--- config.mk ---
export PLATFORM = asap7
export DESIGN_NAME = umac_resp_collector
export DESIGN_NICKNAME = d
export VERILOG_FILES = /design/src/rtl/umac_pkg.sv /design/src/rtl/umac_misr32.sv /design/src/rtl/umac_resp_collector.sv
export SDC_FILE = /design/constraint.sdc
export NUM_CORES = 1
export LEC_CHECK = 0
export ABC_AREA = 1
export BUFFER_PORTS_ARGS = -buffer_cell BUFx4_ASAP7_75t_R
export CORE_UTILIZATION = 55
export CORNER = WC
export DETAILED_ROUTE_END_ITERATION = 16
export PLACE_DENSITY_LB_ADDON = 0.08
export REMOVE_ABC_BUFFERS = 1
export SLEW_MARGIN = 20
export SYNTH_ARGS = -nofsm -noshare
export SYNTH_HDL_FRONTEND = slang
export SYNTH_SLANG_ARGS = --single-unit
--- constraint.sdc ---
# times in ps, capacitances in fF
create_clock -name i_clk -period 1240 [get_ports i_clk]
set_input_delay 0 -clock i_clk [delete_from_list [all_inputs] [get_ports i_clk]]
set_output_delay 0 -clock i_clk [all_outputs]
set_load 1 [all_outputs]
--- src/rtl/umac_pkg.sv ---
// Shared types and helpers for the uMac response collector: FSM states,
// default MISR constants, the MISR step and the two-word response fold.
package umac_pkg;

  typedef enum logic [1:0] {
    ST_IDLE,
    ST_COLLECT,
    ST_DONE
  } state_e;

  localparam logic [31:0] DEF_SEED = 32'hFFFF_FFFF;
  localparam logic [31:0] DEF_POLY = 32'h04C1_1DB7;

  function automatic logic [31:0] misr_step(input logic [31:0] sig,
                                            input logic [31:0] d,
                                            input logic [31:0] poly = DEF_POLY);
    return {sig[30:0], 1'b0} ^ (sig[31] ? poly : 32'h0) ^ d;
  endfunction

  // Half-word swap of out2 keeps the two uMac outputs from cancelling each other.
  function automatic logic [31:0] fold(input logic [31:0] out1,
                                       input logic [31:0] out2);
    return out1 ^ {out2[15:0], out2[31:16]};
  endfunction

endpackage

--- src/rtl/umac_misr32.sv ---
// 32-bit registered MISR with synchronous seed load (priority) and absorb enable.
module umac_misr32
  import umac_pkg::*;
#(
  parameter logic [31:0] SEED = DEF_SEED,
  parameter logic [31:0] POLY = DEF_POLY
) (
  input  logic        i_clk,
  input  logic        i_rst_n,
  input  logic        i_load,
  input  logic        i_en,
  input  logic [31:0] i_d,
  output logic [31:0] o_sig,
  output logic [31:0] o_sig_next
);

  assign o_sig_next = misr_step(o_sig, i_d, POLY);

  // NOTE: sequential state uses non-blocking assignments only, so every
  // register samples pre-edge values regardless of block ordering.
  always_ff @(posedge i_clk or negedge i_rst_n) begin
    if (!i_rst_n)    o_sig <= SEED;
    else if (i_load) o_sig <= SEED;
    else if (i_en)   o_sig <= o_sig_next;
  end

endmodule

--- src/rtl/umac_resp_collector.sv ---
// Compacts the uMac o_out1/o_out2 stream into one MISR signature per
// {mode, task} segment and banks them for readback.
// Optional: define UMAC_COLL_GAP_CNT_EN to add the o_gap_cnt idle-cycle counter.
module umac_resp_collector
  import umac_pkg::*;
#(
  parameter int          SEG_LEN = 65536,
  parameter int          NUM_SEG = 8,
  parameter logic [31:0] SEED    = DEF_SEED,
  parameter logic [31:0] POLY    = DEF_POLY
) (
  input  logic        i_clk,
  input  logic        i_rst_n,
  input  logic        i_start,
  input  logic        i_valid,
  input  logic [1:0]  i_task,
  input  logic        i_mode,
  input  logic [31:0] i_out1,
  input  logic [31:0] i_out2,
  input  logic [2:0]  i_rd_idx,
  output logic [31:0] o_rd_sig,
  output logic        o_busy,
  output logic        o_seg_done,
  output logic        o_done,
  output logic        o_seq_err,
  output logic [16:0] o_cnt
`ifdef UMAC_COLL_GAP_CNT_EN
  ,
  output logic [31:0] o_gap_cnt
`endif
);

  localparam int          IDX_W    = (NUM_SEG > 1) ? $clog2(NUM_SEG) : 1;
  localparam logic [16:0] LAST_CNT = 17'(SEG_LEN - 1);
  localparam logic [IDX_W-1:0] LAST_SEG = IDX_W'(NUM_SEG - 1);

  state_e           state_q, state_d;
  logic             enter, take, close;
  logic [IDX_W-1:0] seg_idx_q;
  logic [2:0]       seg_key_q, key_in, key_eff;
  logic [31:0]      sig, sig_next;
  logic [31:0]      bank [NUM_SEG];

  assign key_in  = {i_mode, i_task};
  // On a segment's first sample the key register is not loaded yet.
  assign key_eff = (o_cnt == 17'd0) ? key_in : seg_key_q;
  assign o_busy  = (state_q == ST_COLLECT);
  assign o_done  = (state_q == ST_DONE);

  umac_misr32 #(.SEED(SEED), .POLY(POLY)) u_misr (
    .i_clk      (i_clk),
    .i_rst_n    (i_rst_n),
    .i_load     (enter | close),
    .i_en       (take),
    .i_d        (fold(i_out1, i_out2)),
    .o_sig      (sig),
    .o_sig_next (sig_next)
  );

  always_ff @(posedge i_clk or negedge i_rst_n) begin
    if (!i_rst_n) state_q <= ST_IDLE;
    else          state_q <= state_d;
  end

  // NOTE: every combinational output gets a default first, so no path can
  // leave a value unassigned and infer a latch.
  always_comb begin
    state_d = state_q;
    enter   = 1'b0;
    take    = 1'b0;
    close   = 1'b0;
    case (state_q)
      ST_IDLE, ST_DONE: begin
        if (i_start) begin
          enter   = 1'b1;
          state_d = ST_COLLECT;
        end
      end
      ST_COLLECT: begin
        if (i_start) begin
          enter = 1'b1;
        end else if (i_valid) begin
          take = 1'b1;
          if (o_cnt == LAST_CNT) begin
            close = 1'b1;
            if (seg_idx_q == LAST_SEG) state_d = ST_DONE;
          end
        end
      end
      default: state_d = ST_IDLE;
    endcase
  end

  always_ff @(posedge i_clk or negedge i_rst_n) begin
    if (!i_rst_n) begin
      o_cnt      <= 17'd0;
      seg_idx_q  <= '0;
      seg_key_q  <= 3'd0;
      o_seq_err  <= 1'b0;
      o_seg_done <= 1'b0;
    end else begin
      o_seg_done <= close;
      if (enter) begin
        o_cnt     <= 17'd0;
        seg_idx_q <= '0;
        o_seq_err <= 1'b0;
      end else if (take) begin
        if (o_cnt == 17'd0)       seg_key_q <= key_in;
        else if (key_in != seg_key_q) o_seq_err <= 1'b1;
        if (close) begin
          o_cnt     <= 17'd0;
          seg_idx_q <= (seg_idx_q == LAST_SEG) ? '0 : seg_idx_q + IDX_W'(1);
        end else begin
          o_cnt <= o_cnt + 17'd1;
        end
      end
    end
  end

  // NOTE: the bank is only eight words and must read back as zero after
  // reset, so it is built from resettable flops rather than a RAM.
  always_ff @(posedge i_clk or negedge i_rst_n) begin
    if (!i_rst_n) begin
      for (int i = 0; i < NUM_SEG; i++) bank[i] <= 32'h0;
      o_rd_sig <= 32'h0;
    end else begin
      if (close) bank[key_eff] <= sig_next;
      o_rd_sig <= bank[i_rd_idx];
    end
  end

`ifdef UMAC_COLL_GAP_CNT_EN
  always_ff @(posedge i_clk or negedge i_rst_n) begin
    if (!i_rst_n)
      o_gap_cnt <= 32'h0;
    else if (enter)
      o_gap_cnt <= 32'h0;
    else if (o_busy && !i_valid && (o_gap_cnt != 32'hFFFF_FFFF))
      o_gap_cnt <= o_gap_cnt + 32'd1;
  end
`endif

endmodule

Word level (Yosys, flattened, before mapping)
Cells that the tools add are included.
Word-level totals
  register bits: 347
  input port bits: 74
  output and inout bits: 53
  logic and storage cells: 88
Operators by class
  add/subtract/negate cells: 2
  magnitude comparators: 3
  equality and inequality tests: 11
  multiplexer cells: 36
  bitwise gates (word level): 7
  reductions and logical operators: 13
Operator list (count)
  bitwise mux 256 bit: 1
  two-way mux 32 bit: 5
  binary-select mux 32 bit (select 3 bit): 1
  demux 32 bit (select 3 bit): 1
  XOR 32 bit: 3
  two-way mux 17 bit: 3
  two-way mux 27 bit: 1
  adder 17 x 1 -> 17 bit (second input constant): 1
  == test 17 x 16 -> 1 bit (second input constant): 1
  logical NOT 17 bit: 1
  two-way mux 3 bit: 5
  two-way mux 1 bit: 13
  two-way mux 2 bit: 5
  >= comparator 4 bit (second input constant): 2
  != test 2 bit (second input constant): 4
  NOT 3 -> 4 bit: 2
  nonzero test 2 bit: 4
  AND reduction 5 bit: 1
  less-than comparator 4 x 1 -> 1 bit (second input constant): 1
  != test 2 x 1 -> 1 bit (second input constant): 2
  case mux 2 bit (2 select lines): 1
  AND reduction 2 bit: 2
  adder 3 x 1 -> 3 bit (second input constant): 1
  == test 3 bit (second input constant): 1
  other kinds (10): 10

Longest topological paths before layout
Gate-level depths: netlist of run 1.
  depth after elaboration: 8
  mapped depth: 11
  depth with buffers taken out: 9

Cells and area by module
From an unflattened synthesis of run 1, not the netlist that was laid out.
Unflattened totals
  cell total of the unflattened synthesis: 2051
  area, all modules: 293.306 µm²
By module, submodules not included
  umac_resp_collector: times used 1, cells an instance 1854, area each 264.277 µm², sequential area each 119.410 µm²
  umac_misr32: times used 1, cells an instance 197, area each 29.029 µm², sequential area each 12.131 µm²

Least setup slack after synthesis of run 1
No wires, ideal clock.
  kind: register to register
  start point: register o_cnt[1]
  end point: register bank[237] in the netlist's numbering
  library setup time: 38.1 ps
  arrival: 464.1 ps
  data required time: 1201.9 ps
  slack: 737.8 ps
  cell stages (with the launch flop): 9
  buffers on the path: 1
  period minus slack after synthesis: 502.2 ps
  cell sequence: DFFASRHQNx1 NAND2x1 NOR3x2 NAND3x1 OAI21x1 NAND2x2 BUFx2 OAI21x1 OAI21x1
Between the ends
  cells in the longest elaborated chain, start to end: 8
  elaborated cells between the ends (all ways): 14
  classes of those cells: order compare: 2; eq/ne: 1; mux: 8; bitwise: 1; reduce/logical: 2
Ends and longest elaborated chain
  start: declaration: line umac_resp_collector.sv:26  | output logic [16:0] o_cnt
  start signal: assignment: line umac_resp_collector.sv:114  | o_cnt <= o_cnt + 17'd1;
  logical NOT 17 bit: line umac_resp_collector.sv:46  | assign key_eff = (o_cnt == 17'd0) ? key_in : seg_key_q;
  two-way mux 3 bit
  NOT 3 -> 4 bit (not written as such): line umac_resp_collector.sv:127  | if (close) bank[key_eff] <= sig_next;
  >= comparator 4 bit (not written as such) / less-than comparator 4 x 1 -> 1 bit (equally long branches): line umac_resp_collector.sv:127
  logical AND 1 bit (not written as such): line umac_resp_collector.sv:127
  two-way mux 32 bit (not written as such): line umac_resp_collector.sv:127
  demux 32 bit (select 3 bit): line umac_resp_collector.sv:127
  bitwise mux 256 bit: line umac_resp_collector.sv:127
  end signal: indexed assignment: line umac_resp_collector.sv:127
  end: declaration: line umac_resp_collector.sv:42  | logic [31:0] bank [NUM_SEG];
Parallel ways exist; a longest one is shown, timed or not.
A chain may end at the register's enable or synchronous reset.

Final worst setup path of run 1
  start point: register state_q[0]
  end point: register u_misr.o_sig[27]
Between the ends
  cells in the longest elaborated chain, start to end: 5
  elaborated cells between the ends (all ways): 10
  classes of those cells: eq/ne: 2; mux: 4; bitwise: 1; reduce/logical: 3
Ends and longest elaborated chain
  start: declaration: line umac_resp_collector.sv:37  | state_e state_q, state_d;
  start signal: assignment: line umac_resp_collector.sv:62  | else state_q <= state_d;
  == test 2 x 1 -> 1 bit (tied with other cells): line umac_resp_collector.sv:72  | case (state_q)
  OR reduction 3 bit (no line)
  two-way mux 1 bit
  OR 1 bit: line umac_resp_collector.sv:53  | .i_load (enter | close),
  two-way mux 32 bit / nonzero test 2 bit (equally long branches)
  end signal: assignment: line umac_misr32.sv:24  | else if (i_en) o_sig <= o_sig_next;
  end: declaration: line umac_misr32.sv:13  | output logic [31:0] o_sig,
Parallel ways exist; a longest one is shown, timed or not.

==> results of run 1 <==
[placed cells by master, fill, tap and decap left out, types with 21 or more instances in the layout]
master and count:
OAI21x1 558, DFFASRHQNx1 347, TIEHIx1 347, INVx1 322, AO21x1 171, OA21x2 138
BUFx2 125, BUFx4 125, XOR2x2 64, NAND2x1 50, AND2x2 43, AOI22x1 33
BUFx16f 21
[worst min-delay path: cells and delay by family]
family	cells	cell delay [ps]
AO/OA/AOI/OAI	1	14
AND/OR/NAND/NOR	1	30
buffers and inverters	2	50
XOR/XNOR	2	65
[state kept, by name, indices dropped and copies added, names as in the netlist]
signal and count:
bank 256, o_cnt 17, o_rd_sig 32, o_seg_done 1, o_seq_err 1, seg_idx_q 3, seg_key_q 3, state_q 2
u_misr.o_sig 32
[final timing paths]
check,startpoint,end,depth (start not counted)
worst max-delay path,state_q[0],u_misr.o_sig[27],6
worst min-delay path,i_out1[12],u_misr.o_sig[12],6
worst max register to register,state_q[0],u_misr.o_sig[27],6
worst min register to register,u_misr.o_sig[9],u_misr.o_sig[9],1
max in group asynchronous,i_rst_n,u_misr.o_sig[2],10
min in group asynchronous,i_rst_n,bank[252],7
[cell families after synthesis]
kind of cell / after synthesis / share of synthesized area, %
AOI/OAI and AO/OA: 917 / 34.4
and+or+nand+nor: 156 / 5.58
other: 1 / 0.0149
DFF: 347 / 44.8
xor gates and xnor gates: 77 / 4.21
buffers and inverters: 472 / 11.0
[final cells by class]
class	instances	share of cell area, %
multi-input combinational	1150	39.3
tie	347	4.60
clock buffer	30	2.31
timing repair buffer	273	7.81
inverter	330	4.43
tap	170	1.50
clock inverter	6	0.168
sequential	347	39.8
[per-layer routing]
layer / global-route usage, % / wire length, um
M2: 30.9 / 2350
M3: 26.1 / 3300
M4: 1.83 / 731
M5: 1.61 / 119
M6: 0 / 0
M7: 0 / 0
[through the flow]
step           hold WS [ps]  cell area (um2)  setup slack (ps)  std cells
2_1_floorplan         -42.8              291               334       2174
3_3_place_gp           10.9              312               534       2504
3_5_place_dp           11.6              312               517       2504
4_1_cts              0.0488              328               509       2639
5_1_grt               0.778              330               471       2653
6_report               6.13              330               507       2653
[where the power goes]
group          switching [uW]  internal [uW]
logic                     101           59.8
clock network            91.9            102
registers                7.43            166
total                     201            328
[timing repair]
| action | CTS | global route |
|---|---|---|
| endpoints found under the setup margin | 0 | 0 |
| hold endpoints to repair | 524 | 45 |
| hold buffers | 99 | 7 |
==> results.py, run 1 <==
metrics = {
    "clock_network": {
        "cts_max_level": 1,
        "cts_tree": "done",
        "cts_setup_buffers": 0,
        "clock_tree.root_cell": "BUFx8",
        "cts.sinks": 347,
        "clk_pin_slew_ps": 23,
        "cts_buffer_depth": 3,
        "worstSkewPairLatency_ps": 131,
        "numCtsBuffers": 21,
    },
    "pwr": {
        "p_per_area_mw_per_mm2": 1610,
        "peakVddDrop_mv": 0.870,
        "power_uw": 532,
        "p_leak_uw": 3.57,
    },
    "global_routing": {
        "grt_overflow": 0,
        "grt_max_degree": 91,
        "grt_pass1_vias": 18100,
        "grt_pass1_wl_mm": 10.1,
        "grt_usage_pct": 12.4,
    },
    "die": {
        "num_rows": 85,
        "dieArea_um2": 630,
        "ios": 127,
        "die-height_um": 25.1,
        "start_util_pct": 55.5,
        "fp.coreArea_um2": 529,
        "die_w_um": 25.1,
    },
    "yosys": {
        "synth.most_common_cell": "OAI21x1",
        "avgSynthCellArea_um2": 0.149,
        "ys_types": 35,
        "ys.warnings.count": 1,
        "yosysSeqAreaShare_pct": 44.8,
        "synth_top_flop_cell": "DFFASRHQNx1",
        "synth_top_cell_by_area": "DFFASRHQNx1",
        "ys_top_cells_by_area": "DFFASRHQNx1 (45%), OAI21x1 (22%), AO21x1 (5.1%)",
        "netlist_area_um2": 294,
        "synth_common_cells": "OAI21x1 (558), DFFASRHQNx1 (347), INVx1 (325)",
        "synth_top_area_share_pct": 44.8,
        "ys_async_sr_fraction_pct": 100,
        "ys_seq_elements": 347,
        "syn_inst": 1970,
    },
    "sta": {
        "timing.final.crit_share_pct": 59.1,
        "finalSetupViolCount": 0,
        "tightest_slew_ps": 252,
        "tns_ps": 0,
        "fin_skew_ps": 13.6,
        "rsz0062_at_grt": "no",
        "final-hold-violation-count": 0,
        "max_slew_margin_pct": 21.1,
        "fin_crit_ps": 733,
        "slew_viol_final": 0,
        "max_freq_mhz": 1360,
    },
    "route": {
        "ant_nets": 0,
        "wire_per_inst_um": 2.45,
        "via_count": 20100,
        "dr.pass1.iters": 4,
        "wirelength_mm": 6.50,
        "drc": 0,
        "vias_per_cell": 7.57,
        "drt_iter0_drc": 352,
    },
    "place": {
        "io_buffer_count": 126,
        "dp_hpwl_mm": 3.82,
        "gp_congestion": 0.556,
    },
    "critical_path": {
        "endpoint_kind": "flip-flop",
        "cp_slowest_stage_delay_ps": 127,
        "ff2ff_setup_slack_ps": 507,
        "critPathKind": "flip-flop to flip-flop",
        "cp_max_fo": 22,
        "cp_num_buf_inv": 3,
        "worstPathRequired_ps": 1325,
        "start_kind": "flip-flop",
        "path_cells": "OA21x2 -> INVx1 -> NAND2x1 -> INVx3 -> BUFx2 -> AOI22x1",
        "cp.arrival_ps": 818,
        "cp_slowest_cell": "NAND2x1",
        "cp_top_family": "buffers and inverters",
    },
    "flow_run": {
        "maxCapViolCount": 0,
    },
    "cells_and_area": {
        "antenna_cells": 0,
        "area_growth_pct": 12.4,
        "drive_above_1_share_pct": 24.8,
        "multiInputGateArea_um2": 130,
        "fillers": 2775,
        "layout.nets": 2544,
        "final_core_util_pct": 62.4,
        "register_area_um2": 132,
    },
    "hold_path": {
        "hold_path_class": "input pin to flip-flop",
    },
    "status": {
        "status": "completed",
    },
}
No activity file was read; power rests on OpenSTA's default activity.
==> inputs of run 2 (changes only) <==
==> constraint.sdc (replaced) <==
# times in ps, capacitances in fF
create_clock -name i_clk -period 635 [get_ports i_clk]
set_input_delay 0 -clock i_clk [delete_from_list [all_inputs] [get_ports i_clk]]
set_output_delay 0 -clock i_clk [all_outputs]
set_load 1 [all_outputs]
==> results.py, run 2 (same netlist as run 1, synthesis figures left out) <==
metrics = {
    "sta": {
        "fin_skew_ps": 13.7,
        "fin_crit_ps": 598,
        "max_slew_margin_pct": 27.3,
        "timing.final.crit_share_pct": 94.2,
        "slew_viol_final": 0,
        "finalSetupViolCount": 0,
        "rsz0062_at_grt": "no",
        "tightest_slew_ps": 233,
        "max_freq_mhz": 1670,
        "final-hold-violation-count": 0,
    },
    "hold_path": {
        "hold_path_class": "input pin to flip-flop",
        "worstHoldPathCells": 5,
    },
    "die": {
        "start_util_pct": 55.5,
        "ios": 127,
        "dieArea_um2": 630,
        "die_w_um": 25.1,
        "die-height_um": 25.1,
        "fp.coreArea_um2": 529,
        "num_rows": 85,
    },
    "cells_and_area": {
        "antenna_cells": 0,
        "final_cell_mix": "OAI21x1 (558), DFFASRHQNx1 (347), TIEHIx1 (347)",
        "drive_above_1_share_pct": 25.9,
        "finalNonFillerCells": 2690,
        "layout.nets": 2582,
        "largest_reg_flops": 256,
        "top_regs": "bank: 256 flops, o_rd_sig: 32 flops, u_misr.o_sig: 32 flops",
        "post-route-cell-area_um2": 334,
        "layout_commonest_cell": "OAI21x1",
        "area_growth_pct": 13.7,
        "fillers": 2797,
        "regMostFlops": "bank",
    },
    "clock_network": {
        "cts.sinks": 347,
        "numCtsBuffers": 21,
        "clk_pin_slew_ps": 23,
        "clock_tree.root_cell": "BUFx8",
        "cts_buffer_depth": 3,
        "cts_max_level": 1,
        "hold_buffers": 115,
        "worstSkewPairLatency_ps": 133,
        "cts_setup_buffers": 0,
        "cts_tree": "done",
    },
    "global_routing": {
        "grt_max_degree": 77,
        "grt_overflow": 0,
        "grt_pass1_vias": 18500,
        "grt_usage_pct": 12.6,
        "grt_pass1_wl_mm": 10.2,
    },
    "critical_path": {
        "cp_slowest_cell": "DFFASRHQNx1",
        "cp_num_cells": 10,
        "r2r_cells": 10,
        "cp.arrival_ps": 694,
        "cp_max_fo": 26,
        "cp_top_family": "buffers and inverters",
        "path_common_cell": "OAI21x1",
        "endpoint_kind": "flip-flop",
        "cp_num_buf_inv": 3,
        "path_cells": "NAND2x1 -> NOR3x2 -> INVx1 -> OAI21x1 -> OAI21x1 -> NAND2x2 -> BUFx3 -> OAI21x1 -> OAI21x1 -> BUFx2",
        "critPathKind": "flip-flop to flip-flop",
        "worstPathRequired_ps": 731,
        "start_kind": "flip-flop",
        "cp_slowest_stage_delay_ps": 125,
    },
    "pwr": {
        "p_per_area_mw_per_mm2": 3120,
        "p_leak_uw": 3.67,
        "power_uw": 1040,
        "peakVddDrop_mv": 1.61,
    },
    "route": {
        "drt_iter0_drc": 349,
        "wirelength_mm": 6.56,
        "m3_length_mm": 3.45,
        "dr.pass1.iters": 4,
        "wl_m2_mm": 2.29,
        "wire_per_inst_um": 2.44,
        "vias_per_cell": 7.48,
        "ant_nets": 0,
        "via_count": 20100,
        "drc": 0,
        "wl_m4_um": 714,
    },
    "place": {
        "placed_area_um2": 317,
        "placed_cells": 2540,
        "gp_congestion": 0.558,
        "io_buffer_count": 126,
        "dp_hpwl_mm": 4.11,
    },
    "flow_run": {
        "maxCapViolCount": 0,
    },
    "status": {
        "status": "completed",
    },
}
-- run 2: cell count changes in the layout (fill, tap and decap cells not counted), moves of 2 or more --
cell	delta
BUFx6f	+16
BUFx3	+13
BUFx5	+9
BUFx2	+5
BUFx10	+3
BUFx16f	-3
BUFx12f	-2
BUFx8	-2
INVx3	-2
INVx6	-2
-- run 2: path summary, 6_finish.rpt --
check	from	end	slack, ps
worst max-delay path	o_cnt[5]	bank[103]	37
worst min-delay path	i_out2[30]	bank[142]	6
worst max register to register	o_cnt[5]	bank[103]	37
worst min register to register	u_misr.o_sig[3]	u_misr.o_sig[3]	86
max in group asynchronous	i_rst_n	u_misr.o_sig[22]	354
min in group asynchronous	i_rst_n	bank[157]	26
-- run 2: per-layer routing --
layer	GRT usage, %	vias to the layer above	part of all wire (%)
M7	0	-	0
M6	0	0	0
M5	1.70	0	1.6
M4	1.58	94	11
M3	27.5	1361	53
M2	30.1	11500	35
M1	-	7154	-
-- run 2: final cells by class --
class / instances / area (um2) / area share [%]
clock buffers: 31 / 7.76 / 2.32
clock inverters: 4 / 0.656 / 0.196
inverters: 330 / 14.6 / 4.38
multi-input cells: 1150 / 130 / 38.9
flip-flops and latches: 347 / 132 / 39.4
well taps: 170 / 4.96 / 1.48
tie cells: 347 / 15.2 / 4.55
repair buffers: 311 / 29.3 / 8.78
-- run 2: power breakdown --
part	internal [uW]	switching, uW	leakage [uW]
logic	118	199	2.83
registers	325	14.1	0.668
clock network	202	180	0.172
total	645	393	3.67
-- run 2: per-stage QoR --
stage / TNS [ps] / setup WS (ps) / utilization [%] / hold slack, ps
after global routing: 0 / 16.1 / 63.1 / 0.747
after floorplan: -73951 / -271 / - / -42.8
after detailed placement: 0 / 66.9 / 59.9 / 6.62
after global placement: 0 / 70.0 / 59.8 / 6.67
after CTS: 0 / 45.9 / 63.1 / 0.0542
final: 0 / 36.9 / 63.1 / 6.18
-- run 2: worst register-to-register path, stage by stage, from the launching register on --
cell,delay [ps]
DFFASRHQNx1,125
NAND2x1,41
NOR3x2,40
INVx1,41
OAI21x1,31
OAI21x1,56
NAND2x2,42
BUFx3,92
OAI21x1,47
OAI21x1,17
BUFx2,31
